File: config.mk
export PLATFORM = asap7
export DESIGN_NAME = tx_module
export DESIGN_NICKNAME = d
export VERILOG_FILES = /design/src/rtl/tx_module_pkg.sv /design/src/rtl/tx_module.sv
export SDC_FILE = /design/constraint.sdc
export NUM_CORES = 1
export LEC_CHECK = 0
export BUFFER_PORTS_ARGS = -buffer_cell BUFx2_ASAP7_75t_R
export CORE_ASPECT_RATIO = 0.9
export CORE_MARGIN = 1
export CORE_UTILIZATION = 55
export CORNER = TC
export DETAILED_ROUTE_END_ITERATION = 10
export PLACE_DENSITY = 0.73
export SYNTH_ARGS = -nofsm -noshare
export SYNTH_HDL_FRONTEND = slang
export SYNTH_SLANG_ARGS = --single-unit
export TNS_END_PERCENT = 5
File: constraint.sdc
# times in ps, capacitances in fF
create_clock -name clk_i -period 665 [get_ports clk_i]
set_input_delay 99.75 -clock clk_i [delete_from_list [all_inputs] [get_ports clk_i]]
set_output_delay 99.75 -clock clk_i [all_outputs]
set_load 2 [all_outputs]
File: src/rtl/tx_module_pkg.sv
// rtl/tx_module_pkg.sv - UART Tx state encodings, conf field offsets and config decode helpers
package tx_module_pkg;

  // Send* codes match the Recv* codes used by the Rx path
  localparam logic [2:0] ST_RESET       = 3'd0;
  localparam logic [2:0] ST_IDLE        = 3'd1;
  localparam logic [2:0] ST_SEND_START  = 3'd2;
  localparam logic [2:0] ST_SEND_DATA   = 3'd3;
  localparam logic [2:0] ST_SEND_PARITY = 3'd4;
  localparam logic [2:0] ST_SEND_STOP   = 3'd5;
  localparam logic [2:0] ST_DONE        = 3'd6;

  localparam int SAMPLE_COUNTER_MAX = 15;

  localparam int PARITY_BIT = 0;
  localparam int STOP_LSB   = 1;
  localparam int DATA_LSB   = 3;

  function automatic int data_bits(input int data_field);
    return 5 + data_field;
  endfunction

endpackage

File: src/rtl/tx_module.sv
// rtl/tx_module.sv - UART transmit engine: 5-8 data bits, optional even parity, 1-4 stop bits
module tx_module
  import tx_module_pkg::*;
#(
  parameter int MAX_UART_DATA_W      = 8,
  parameter int STOP_CONF_WIDTH      = 2,
  parameter int DATA_CONF_WIDTH      = 2,
  parameter int SAMPLE_COUNTER_WIDTH = 4,
  parameter int TOTAL_CONF_WIDTH     = 5
) (
  input  logic                        clk_i,
  input  logic                        rst_i,
  input  logic                        baud_en_i,
  input  logic                        tx_en_i,
  input  logic [TOTAL_CONF_WIDTH-1:0] tx_conf_i,
  input  logic                        tx_start_i,
  input  logic [MAX_UART_DATA_W-1:0]  tx_data_i,
  output logic                        tx_ready_o,
  output logic                        tx_busy_o,
  output logic                        tx_done_o,
  output logic                        uart_tx_o
);

  localparam int DATA_CNT_W = $clog2(MAX_UART_DATA_W);

  logic [2:0]                      state_q, state_d;
  logic [SAMPLE_COUNTER_WIDTH-1:0] sample_q, sample_d;
  logic [DATA_CNT_W-1:0]           data_cnt_q, data_cnt_d;
  logic [STOP_CONF_WIDTH-1:0]      stop_cnt_q, stop_cnt_d;
  logic [MAX_UART_DATA_W-1:0]      data_q, data_masked;
  logic [DATA_CONF_WIDTH-1:0]      data_conf_q, data_conf_in;
  logic [STOP_CONF_WIDTH-1:0]      stop_conf_q;
  logic                            parity_en_q, pending_q, busy_q;
  logic                            accept, last_sample, last_data_bit, in_send;
  logic                            clr_pending, frame_end, line_d;

  assign tx_ready_o   = (state_q == ST_IDLE) && !pending_q;
  assign tx_busy_o    = busy_q;
  assign accept       = tx_start_i && tx_ready_o;
  assign data_conf_in = tx_conf_i[DATA_LSB +: DATA_CONF_WIDTH];

  assign in_send       = (state_q == ST_SEND_START) || (state_q == ST_SEND_DATA) ||
                         (state_q == ST_SEND_PARITY) || (state_q == ST_SEND_STOP);
  assign last_sample   = (sample_q == SAMPLE_COUNTER_WIDTH'(SAMPLE_COUNTER_MAX));
  assign last_data_bit = (int'(data_cnt_q) == data_bits(int'(data_conf_q)) - 1);

  // Unused upper bits are zeroed so the parity XOR can cover the whole register
  always_comb begin
    data_masked = '0;
    for (int i = 0; i < MAX_UART_DATA_W; i++) begin
      if (i < data_bits(int'(data_conf_in))) data_masked[i] = tx_data_i[i];
    end
  end

  always_comb begin
    state_d     = state_q;
    sample_d    = sample_q;
    data_cnt_d  = data_cnt_q;
    stop_cnt_d  = stop_cnt_q;
    clr_pending = 1'b0;
    frame_end   = 1'b0;
    if (in_send) sample_d = last_sample ? '0 : sample_q + SAMPLE_COUNTER_WIDTH'(1);
    case (state_q)
      ST_RESET:      if (tx_en_i) state_d = ST_IDLE;
      ST_IDLE: begin
        if (pending_q) begin
          state_d     = ST_SEND_START;
          clr_pending = 1'b1;
        end
      end
      ST_SEND_START: if (last_sample) state_d = ST_SEND_DATA;
      ST_SEND_DATA: begin
        if (last_sample) begin
          if (last_data_bit) begin
            data_cnt_d = '0;
            state_d    = parity_en_q ? ST_SEND_PARITY : ST_SEND_STOP;
          end else begin
            data_cnt_d = data_cnt_q + DATA_CNT_W'(1);
          end
        end
      end
      ST_SEND_PARITY: if (last_sample) state_d = ST_SEND_STOP;
      ST_SEND_STOP: begin
        if (last_sample) begin
          if (stop_cnt_q == stop_conf_q) begin
            stop_cnt_d = '0;
            state_d    = ST_DONE;
          end else begin
            stop_cnt_d = stop_cnt_q + STOP_CONF_WIDTH'(1);
          end
        end
      end
      ST_DONE: begin
        frame_end = 1'b1;
        state_d   = tx_en_i ? ST_IDLE : ST_RESET;
      end
      default: state_d = ST_RESET;
    endcase
  end

  // Line level is chosen from the next state so it is registered in step with the FSM
  always_comb begin
    line_d = 1'b1;
    case (state_d)
      ST_SEND_START:  line_d = 1'b0;
      ST_SEND_DATA:   line_d = data_q[data_cnt_d];
      ST_SEND_PARITY: line_d = ^data_q;
      default:        line_d = 1'b1;
    endcase
  end

  always_ff @(posedge clk_i) begin
    if (rst_i) begin
      state_q     <= ST_RESET;
      sample_q    <= '0;
      data_cnt_q  <= '0;
      stop_cnt_q  <= '0;
      data_q      <= '0;
      data_conf_q <= '0;
      stop_conf_q <= '0;
      parity_en_q <= 1'b0;
      pending_q   <= 1'b0;
      busy_q      <= 1'b0;
      tx_done_o   <= 1'b0;
      uart_tx_o   <= 1'b1;
    end else begin
      tx_done_o <= 1'b0;
      if (accept) begin
        data_q      <= data_masked;
        data_conf_q <= data_conf_in;
        stop_conf_q <= tx_conf_i[STOP_LSB +: STOP_CONF_WIDTH];
        parity_en_q <= tx_conf_i[PARITY_BIT];
        pending_q   <= 1'b1;
        busy_q      <= 1'b1;
      end
      if (baud_en_i) begin
        state_q    <= state_d;
        sample_q   <= sample_d;
        data_cnt_q <= data_cnt_d;
        stop_cnt_q <= stop_cnt_d;
        uart_tx_o  <= line_d;
        if (clr_pending) pending_q <= 1'b0;
        if (frame_end) begin
          tx_done_o <= 1'b1;
          busy_q    <= 1'b0;
        end
      end
    end
  end

endmodule
==> results of run 1 <==
-- layout make-up --
type | count | area share
timing repair buffer | 21 | 0.0537
inverter | 13 | 0.0199
clock buffer | 7 | 0.0322
sequential | 29 | 0.297
tap | 46 | 0.0470
multi-input combinational | 146 | 0.551
-- per-layer routing --
metal	global-route usage	part of all wire	vias up
M7	0	0	-
M6	0	0	0
M5	0.0254	0.028	2
M4	0.0283	0.088	16
M3	0.160	0.48	109
M2	0.165	0.40	991
M1	-	-	737
-- power breakdown --
| part | internal (uW) | switching (uW) | leakage, uW |
|---|---|---|---|
| Combinational | 9.28 | 7.70 | 0.0187 |
| Clock | 25.3 | 18.4 | 0.00119 |
| Sequential | 54.1 | 2.70 | 0.00639 |
| Total | 88.6 | 28.8 | 0.0263 |
-- cells by family (layout without fill, tap and decap cells) --
kind of cell,after synthesis,count (layout),synth area share
AO/OA/AOI/OAI,46,46,0.210
XOR/XNOR,15,15,0.0945
buffers and inverters,25,41,0.0564
flip-flops,29,29,0.330
AND/OR/NAND/NOR,85,85,0.309
-- metrics by stage --
step / setup WS, ps / instances / instance area (sq um)
detailed placement: 312 / 255 / 27.6
finish: 308 / 262 / 28.5
global route: 299 / 262 / 28.5
floorplan: 324 / 200 / 25.6
CTS: 309 / 262 / 28.5
global placement: 316 / 255 / 27.6
-- worst max path at each step --
stage                      to  slack, ps  depth (start not counted)
finish              uart_tx_o        308                          7
floorplan           uart_tx_o        324                          7
detailed placement  uart_tx_o        312                          7
global placement    uart_tx_o        316                          7
global route        uart_tx_o        299                          7
CTS                 uart_tx_o        309                          7
-- synth_stat cells --
master,n,share of area
AND2x2_ASAP7_75t_R,4,0.014
AND3x1_ASAP7_75t_R,19,0.065
AND3x2_ASAP7_75t_R,1,0.0040
AND4x1_ASAP7_75t_R,4,0.016
AND5x1_ASAP7_75t_R,1,0.0046
AO211x2_ASAP7_75t_R,1,0.0091
AO21x1_ASAP7_75t_R,5,0.017
AO221x2_ASAP7_75t_R,1,0.0063
AO22x1_ASAP7_75t_R,1,0.0051
AO32x1_ASAP7_75t_R,1,0.0046
AOI211x1_ASAP7_75t_R,2,0.014
AOI21x1_ASAP7_75t_R,2,0.0091
BUFx2_ASAP7_75t_R,12,0.034
DFFHQNx1_ASAP7_75t_R,29,0.33
INVx1_ASAP7_75t_R,13,0.022
NAND2x1_ASAP7_75t_R,23,0.079
NAND3x1_ASAP7_75t_R,2,0.013
NOR2x1_ASAP7_75t_R,13,0.044
NOR3x1_ASAP7_75t_R,1,0.0063
OA211x2_ASAP7_75t_R,21,0.096
OA21x2_ASAP7_75t_R,10,0.040
OAI21x1_ASAP7_75t_R,2,0.0091
OR2x2_ASAP7_75t_R,2,0.0068
OR3x1_ASAP7_75t_R,8,0.027
OR4x1_ASAP7_75t_R,3,0.012
OR4x2_ASAP7_75t_R,2,0.0091
OR5x1_ASAP7_75t_R,2,0.0091
XNOR2x1_ASAP7_75t_R,1,0.0068
XNOR2x2_ASAP7_75t_R,10,0.063
XOR2x2_ASAP7_75t_R,4,0.025
-- sequential cells by signal (all words and copies together) (netlist names), 2 cells and up --
| register | flops |
|---|---|
| data_q | 8 |
| stop_cnt_q | 2 |
| stop_conf_q | 2 |
| sample_q | 4 |
| data_conf_q | 2 |
| data_cnt_q | 3 |
| state_q | 3 |
-- worst register-to-register path, stage by stage, from the launching register on --
cell,delay (ps)
DFFHQNx1_ASAP7_75t_R,72
OR4x1_ASAP7_75t_R,57
OR4x2_ASAP7_75t_R,64
AND3x1_ASAP7_75t_R,24
OR5x1_ASAP7_75t_R,44
OR4x1_ASAP7_75t_R,40
NAND3x1_ASAP7_75t_R,16
AO221x2_ASAP7_75t_R,29
==> results.py, run 1 <==
metrics = {
    "setup_path": {
        "start_kind": "flop",
        "regToRegStartpoint": "sample_q[1]",
        "worstReg2RegEnd": "uart_tx_o",
        "regToRegSetupSlack_ps": 308,
        "critical_path.n_buffers_inverters": 0,
        "reg2reg_depth": 7,
        "worst-setup-path-type": "reg2reg",
        "crit_start": "sample_q[1]",
        "timing.critical_path.slowest_cell_delay_ps": 72,
        "timing.critical_path.to_type": "flop",
        "crit_path_cell_trace": "OR4x1 > OR4x2 > AND3x1 > OR5x1 > OR4x1 > NAND3x1 > AO221x2",
        "worst_path_most_repeated_cell": "OR4x1_ASAP7_75t_R",
        "path_delay_family": "simple AND/OR/NAND/NOR gates",
        "critical_path_arrival_ps": 395,
        "critPathSlowestCell": "DFFHQNx1_ASAP7_75t_R",
        "cp.required_ps": 703,
        "timing.critical_path.fanout_max": 9,
    },
    "die": {
        "row_count": 23,
        "die_x_um": 9.19,
        "floorplan_core_area_sq_um": 44.3,
        "design.die.area_sq_um": 77.9,
        "initial_utilization": 0.578,
        "die-height_um": 8.47,
        "floorplan.io_pins": 22,
    },
    "global_routing": {
        "first_pass_grt_wire_length_um": 771,
        "global_route.usage.total": 0.0780,
        "grt_max_degree": 24,
        "via_count_of_the_first_global_routing_pass": 1797,
        "gr-total-overflow": 0,
    },
    "clock_network": {
        "cts_resized": 0,
        "cts.reportedPaths.clkPinSlew_ps": 30,
        "post-cts-setup-buffer-count": 0,
        "tritoncts": "done",
        "htreeDepth": 2,
        "ctsLongestPathBuffers": 2,
        "master_cell_of_the_clock_root_buffer": "BUFx2_ASAP7_75t_R",
        "tritoncts.num_buffers": 5,
        "later_pin_clock_latency_in_the_skew_report_ps": 51,
        "ctsHoldBuffers": 0,
        "cts.sink_count": 29,
    },
    "finish": {
        "n_antenna_cell": 0,
        "layout.area.seq_sq_um": 8.46,
        "num-nets-final": 234,
        "fin_util": 0.644,
        "n_fill_cell": 221,
        "multi_input_comb_area_sq_um": 15.7,
        "area.growth.synth_to_final_pct": 11.4,
        "final_common_cell": "DFFHQNx1_ASAP7_75t_R",
        "layout_cell_share_with_drive_strength_beyond_1": 0.389,
        "final_cell_mix": "DFFHQNx1_ASAP7_75t_R (29), BUFx2_ASAP7_75t_R (26), NAND2x1_ASAP7_75t_R (23)",
    },
    "routing": {
        "dr_wl_m4_um": 41,
        "avgRoutedWirePerCell_um": 1.77,
        "wl_m2_um": 187,
        "vias": 1855,
        "routed_wl_um": 465,
        "antenna_left": 0,
        "initial_drt_markers": 33,
        "post_drt_via_cell_ratio": 7.08,
        "firstDrtPassIters": 3,
        "detailroute.wirelength.m3_um": 222,
        "remaining_drc_errors": 0,
    },
    "place": {
        "globalplace.congestion": 0.511,
        "dp_hpwl_um": 347,
        "port-buffer-count": 21,
    },
    "sta": {
        "final-setup-viol-count": 0,
        "maxSlewViolCount": 0,
        "holdWs_ps": 68.6,
        "period_share": 0.537,
        "timing_hold_violations_final": 0,
        "max_clock_freq_mhz": 2800,
        "final_period_minus_worst_setup_slack_ps": 357,
        "unrepaired_setup_endpoints_after_global_routing": "no",
        "final.setup.tns_ps": 0,
        "clock_skew_ps": 4.58,
        "maxSlewHeadroom": 0.418,
        "transition_time_at_the_pin_with_the_least_slew_margin_ps": 186,
    },
    "min_path": {
        "hold_path_startpoint": "rst_i",
        "hold-path-cell-count": 2,
        "timing.hold.worst.class": "in2reg",
        "timing.hold.worst_endpoint": "stop_cnt_q[1]",
    },
    "pwr": {
        "cell_area_power_density_nw_per_um2": 4120,
        "leakage_uw": 0.0263,
        "total_design_power_uw": 117,
        "vdd.ir_drop.worst_mv": 1.45,
    },
    "synthesis": {
        "syn_area_sq_um": 25.6,
        "syn-num-nets": 218,
        "synth-seq-area-share": 0.330,
        "syn_avg_cell_area_sq_um": 0.128,
        "ys_seq_elements": 29,
        "warning_count_from_the_yosys_run": 1,
        "syn_inst": 200,
        "unique_masters_post_synth": 30,
    },
    "job": {
        "drv.max_cap_violation_count": 0,
    },
    "status": {
        "outcome": "completed",
    },
}
Power figures use the tool's default switching activity.
==> inputs of run 2 (changes only) <==
- clock period: 665 -> 370 ps (I/O delays scaled with it)
==> run 2 against run 1 <==
Clock skew grew 0.86 ps. Final area grew 2.3%. Worst hold slack lost 45 ps. Global-route usage shrank 0.11 points. Critical path depth is the same. Die area is the same. Cell count grew 3.8%. Non-clock buffer count grew 9. Combinational power grew 92%. Via count grew 3.5%. Sequential cell count is the same. Critical endpoint unchanged. Clock-buffer cell count is the same.
==> results.py, run 2 (synthesis gave the netlist of run 1 again) <==
metrics = {
    "pwr": {
        "total_switching_power_uw": 53.3,
        "vdd.ir_drop.worst_mv": 2.22,
        "cell_internal_pwr_uw": 147,
        "relative_contribution_of_sequential_cells_to_total_power": 0.506,
        "portion_of_total_power_attributed_to_combinational_logic": 0.163,
        "total_design_power_uw": 200,
        "cell_area_power_density_nw_per_um2": 6850,
        "p_clk_frac": 0.331,
        "leakage_uw": 0.0276,
        "power_switching_share": 0.267,
    },
    "sta": {
        "maxSlewViolCount": 0,
        "period_share": 0.923,
        "maxSlewHeadroom": 0.561,
        "clock_skew_ps": 5.43,
        "final.setup.tns_ps": 0,
        "final-setup-viol-count": 0,
        "timing_hold_violations_final": 0,
        "max_clock_freq_mhz": 2930,
        "transition_time_at_the_pin_with_the_least_slew_margin_ps": 140,
        "final_period_minus_worst_setup_slack_ps": 341,
        "unrepaired_setup_endpoints_after_global_routing": "no",
    },
    "global_routing": {
        "global_route.usage.total": 0.0769,
        "via_count_of_the_first_global_routing_pass": 1809,
        "gr-total-overflow": 0,
        "first_pass_grt_wire_length_um": 775,
        "grt_max_degree": 24,
    },
    "die": {
        "die_x_um": 9.19,
        "design.die.area_sq_um": 77.9,
        "initial_utilization": 0.578,
        "floorplan_core_area_sq_um": 44.3,
        "die-height_um": 8.47,
        "row_count": 23,
        "floorplan.io_pins": 22,
    },
    "finish": {
        "area.growth.synth_to_final_pct": 14.0,
        "final_cell_mix": "DFFHQNx1_ASAP7_75t_R (29), BUFx2_ASAP7_75t_R (26), NAND2x1_ASAP7_75t_R (23)",
        "regMostFlops": "data_q",
        "final_common_cell": "DFFHQNx1_ASAP7_75t_R",
        "largest_register_ffs": 8,
        "n_antenna_cell": 0,
        "layout_cell_share_with_drive_strength_beyond_1": 0.416,
        "layout_top_registers": "data_q: 8 flops, sample_q: 4 flops",
        "num-nets-final": 243,
    },
    "clock_network": {
        "master_cell_of_the_clock_root_buffer": "BUFx2_ASAP7_75t_R",
        "tritoncts.num_buffers": 5,
        "ctsHoldBuffers": 0,
        "htreeDepth": 2,
        "later_pin_clock_latency_in_the_skew_report_ps": 51,
        "cts_resized": 0,
        "ctsLongestPathBuffers": 2,
        "cts.sink_count": 29,
        "cts.reportedPaths.clkPinSlew_ps": 32,
        "post-cts-setup-buffer-count": 0,
        "tritoncts": "done",
    },
    "setup_path": {
        "reg2reg_depth": 7,
        "regToRegStartpoint": "sample_q[2]",
        "worst-setup-path-type": "reg2reg",
        "timing.critical_path.to_type": "flop",
        "critical_path_arrival_ps": 379,
        "timing.critical_path.fanout_max": 9,
        "worst_path_most_repeated_cell": "OR4x1_ASAP7_75t_R",
        "cp.required_ps": 408,
        "timing.critical_path.slowest_cell_delay_ps": 69,
        "start_kind": "flop",
        "worstReg2RegEnd": "uart_tx_o",
        "crit_path_cell_trace": "OR4x1 > OR4x2 > AND3x1 > OR5x1 > OR4x1 > NAND3x1 > AO221x2",
        "cp-endpoint": "uart_tx_o",
        "path_delay_family": "simple AND/OR/NAND/NOR gates",
        "critical_path.n_buffers_inverters": 0,
        "crit_start": "sample_q[2]",
        "critPathSlowestCell": "DFFHQNx1_ASAP7_75t_R",
        "cp.depth": 7,
        "regToRegSetupSlack_ps": 29,
    },
    "job": {
        "drv.max_cap_violation_count": 0,
    },
    "routing": {
        "vias": 1920,
        "remaining_drc_errors": 0,
        "antenna_left": 0,
        "avgRoutedWirePerCell_um": 1.70,
        "post_drt_via_cell_ratio": 7.06,
        "initial_drt_markers": 15,
        "firstDrtPassIters": 3,
        "routed_wl_um": 462,
    },
    "min_path": {
        "hold-path-cell-count": 2,
        "timing.hold.worst.class": "in2reg",
    },
    "place": {
        "dp_hpwl_um": 356,
        "globalplace.congestion": 0.533,
        "port-buffer-count": 21,
    },
    "status": {
        "outcome": "completed",
    },
}
## run 2: cell types whose count changed in the layout (fill, tap and decap cells not counted)
cell                previous run  this run
BUFx3_ASAP7_75t_R              0         9
INVx5_ASAP7_75t_R              0         1
BUFx24_ASAP7_75t_R             1         0
BUFx10_ASAP7_75t_R             0         1
## run 2: metrics by stage
step	setup slack (ps)	instances	cell area [sq um]	util	hold slack (ps)
finish	28.6	272	29.2	0.659	24.1
global route	25.0	272	29.2	0.659	22.9
CTS	31.2	272	29.2	0.659	23.9
detailed placement	32.0	264	28.4	0.641	73.7
global placement	36.0	264	28.4	0.641	72.1
floorplan	28.9	200	25.6	-	70.5
## run 2: layout make-up
type	count	area (sq um)
multi-input combinational	146	15.7
timing repair buffer	30	2.32
clock buffer	7	0.685
fill	223	15.1
tap	46	1.34
sequential	29	8.46
inverter	13	0.569
clock inverter	1	0.102
## run 2: worst min path at each step
stage,start,endpoint
detailed placement,stop_cnt_q[1],stop_cnt_q[1]
global placement,stop_cnt_q[1],stop_cnt_q[1]
CTS,rst_i,pending_q
floorplan,stop_cnt_q[1],stop_cnt_q[1]
finish,rst_i,pending_q
global route,rst_i,pending_q
## run 2: power by group through the flow
stage                     Sequential [uW]  Clock, uW  Combinational (uW)
after global placement                105          0                32.1
after global routing                  101       69.5                34.0
after detailed placement              105          0                32.5
after CTS                             101       66.9                32.6
final                                 101       66.1                32.6
after floorplan                       104          0                26.5
## run 2: worst reg2reg max path: stages (launching register included)
cell	delay (ps)
DFFHQNx1_ASAP7_75t_R	69
OR4x1_ASAP7_75t_R	47
OR4x2_ASAP7_75t_R	61
AND3x1_ASAP7_75t_R	23
OR5x1_ASAP7_75t_R	43
OR4x1_ASAP7_75t_R	40
NAND3x1_ASAP7_75t_R	16
AO221x2_ASAP7_75t_R	28
## run 2: layer usage
| metal | vias up | wire [um] | global-route usage |
|---|---|---|---|
| M7 | - | 0 | 0 |
| M6 | 0 | 0 | 0 |
| M5 | 0 | 10 | 0.0208 |
| M4 | 16 | 47 | 0.0288 |
| M3 | 123 | 222 | 0.155 |
| M2 | 1025 | 181 | 0.169 |
| M1 | 756 | - | - |
==> inputs of run 3 (changes only) <==
- PLACE_DENSITY: 0.73 -> 0.81
==> run 3 against run 2 <==
Sequential power about the same. Combinational power about the same. Die area unchanged. Maximum frequency shrank 0.12%. Clock power down 12%. Critical path depth is the same. Critical path type unchanged. Critical endpoint unchanged. Largest cell class unchanged. Largest power group unchanged. Highest routed layer unchanged.
==> results.py, run 3 (synthesis gave the netlist of run 1 again) <==
metrics = {
    "die": {
        "design.die.area_sq_um": 77.9,
        "floorplan.io_pins": 22,
        "row_count": 23,
        "initial_utilization": 0.578,
        "die-height_um": 8.47,
        "die_x_um": 9.19,
        "floorplan_core_area_sq_um": 44.3,
    },
    "place": {
        "dp_cells": 263,
        "port-buffer-count": 21,
        "placedInstanceArea_sq_um": 28.3,
        "globalplace.congestion": 0.514,
        "dp_hpwl_um": 361,
    },
    "routing": {
        "routed_wl_um": 483,
        "antenna_left": 0,
        "post_drt_via_cell_ratio": 7.01,
        "vias": 1893,
        "remaining_drc_errors": 0,
        "initial_drt_markers": 52,
        "firstDrtPassIters": 2,
        "avgRoutedWirePerCell_um": 1.79,
    },
    "setup_path": {
        "cp.required_ps": 407,
        "critical_path_arrival_ps": 378,
        "timing.critical_path.to_type": "flop",
        "worst-setup-path-type": "reg2reg",
        "start_kind": "flop",
        "reg2reg_depth": 7,
        "timing.critical_path.fanout_max": 9,
    },
    "sta": {
        "final-setup-viol-count": 0,
        "transition_time_at_the_pin_with_the_least_slew_margin_ps": 141,
        "maxSlewViolCount": 0,
        "timing_hold_violations_final": 0,
        "final_period_minus_worst_setup_slack_ps": 342,
        "max_clock_freq_mhz": 2930,
        "period_share": 0.924,
        "maxSlewHeadroom": 0.560,
        "final.setup.tns_ps": 0,
        "clock_skew_ps": 5.35,
        "unrepaired_setup_endpoints_after_global_routing": "no",
    },
    "pwr": {
        "cell_area_power_density_nw_per_um2": 6620,
        "relative_contribution_of_sequential_cells_to_total_power": 0.527,
        "vdd.ir_drop.worst_mv": 1.75,
        "power_switching_share": 0.265,
        "total_switching_power_uw": 50.7,
        "total_design_power_uw": 192,
        "cell_internal_pwr_uw": 141,
        "leakage_uw": 0.0273,
        "portion_of_total_power_attributed_to_combinational_logic": 0.170,
        "p_clk_frac": 0.303,
    },
    "global_routing": {
        "first_pass_grt_wire_length_um": 802,
        "global_route.usage.total": 0.0803,
        "via_count_of_the_first_global_routing_pass": 1822,
        "gr-total-overflow": 0,
        "grt_max_degree": 24,
    },
    "clock_network": {
        "ctsHoldBuffers": 0,
        "tritoncts.num_buffers": 5,
        "tritoncts": "done",
        "ctsLongestPathBuffers": 2,
        "later_pin_clock_latency_in_the_skew_report_ps": 51,
        "cts_resized": 0,
        "cts.reportedPaths.clkPinSlew_ps": 28,
        "master_cell_of_the_clock_root_buffer": "BUFx2_ASAP7_75t_R",
        "cts.sink_count": 29,
        "htreeDepth": 2,
        "post-cts-setup-buffer-count": 0,
    },
    "finish": {
        "layout_top_registers": "data_q: 8 flops, sample_q: 4 flops",
        "layoutNonFillerInstCount": 270,
        "regMostFlops": "data_q",
        "num-nets-final": 242,
        "final_common_cell": "DFFHQNx1_ASAP7_75t_R",
        "largest_register_ffs": 8,
        "final_design_area_no_fill_sq_um": 28.9,
        "area.growth.synth_to_final_pct": 13.0,
        "n_antenna_cell": 0,
        "final_cell_mix": "DFFHQNx1_ASAP7_75t_R (29), BUFx2_ASAP7_75t_R (26), NAND2x1_ASAP7_75t_R (23)",
        "n_fill_cell": 238,
        "layout_cell_share_with_drive_strength_beyond_1": 0.411,
    },
    "min_path": {
        "hold-path-cell-count": 2,
        "timing.hold.worst.class": "in2reg",
    },
    "status": {
        "outcome": "completed",
    },
    "job": {
        "drv.max_cap_violation_count": 0,
    },
}
==> run 3: final timing paths <==
| path | start | end | slack (ps) |
|---|---|---|---|
| worst min-delay path | rst_i | pending_q | 26 |
| worst max-delay path | sample_q[0] | uart_tx_o | 28 |
| worst max register to register | sample_q[0] | uart_tx_o | 28 |
| worst min register to register | stop_cnt_q[1] | stop_cnt_q[1] | 74 |
==> run 3: cell type report <==
type	count	area (sq um)	share of cell area
inverters	13	0.569	0.0196
clock buffers	6	0.569	0.0196
clock inverters	1	0.0729	0.00252
repair buffers	29	2.23	0.0771
flip-flops and latches	29	8.46	0.292
well taps	46	1.34	0.0463
multi-input cells	146	15.7	0.543
==> run 3: power groups by stage <==
stage                     sequential [uW]  combinational, uW  clock, uW
after detailed placement              105               32.4          0
final                                 101               32.6       58.0
after floorplan                       104               26.5          0
after global placement                105               31.9          0
after global routing                  101               34.1       61.4
after CTS                             101               32.6       58.7
==> run 3: worst max-delay path, stage by stage, from the launching register on <==
cell                  delay (ps)
DFFHQNx1_ASAP7_75t_R          69
OR4x1_ASAP7_75t_R             44
OR4x2_ASAP7_75t_R             61
AND3x1_ASAP7_75t_R            24
OR5x1_ASAP7_75t_R             44
OR4x1_ASAP7_75t_R             40
NAND3x1_ASAP7_75t_R           16
AO221x2_ASAP7_75t_R           28
==> run 3: per-layer routing <==
layer  wire length [um]  part of all wire  track usage  vias up
M1                    -                 -            -      752
M2                  179              0.37        0.165     1003
M3                  239              0.49        0.162      121
M4                   48             0.099       0.0350       17
M5                   15             0.031       0.0295        0
M6                    0                 0            0        0
M7                    0                 0            0        -
==> run 3: stage by stage <==
step / utilization / hold slack, ps / setup WS (ps)
6_report: 0.654 / 25.9 / 28.2
5_1_grt: 0.654 / 23.4 / 20.3
4_1_cts: 0.654 / 25.1 / 28.4
3_5_place_dp: 0.639 / 74.4 / 28.5
3_3_place_gp: 0.639 / 72.2 / 35.8
2_1_floorplan: - / 70.5 / 28.9
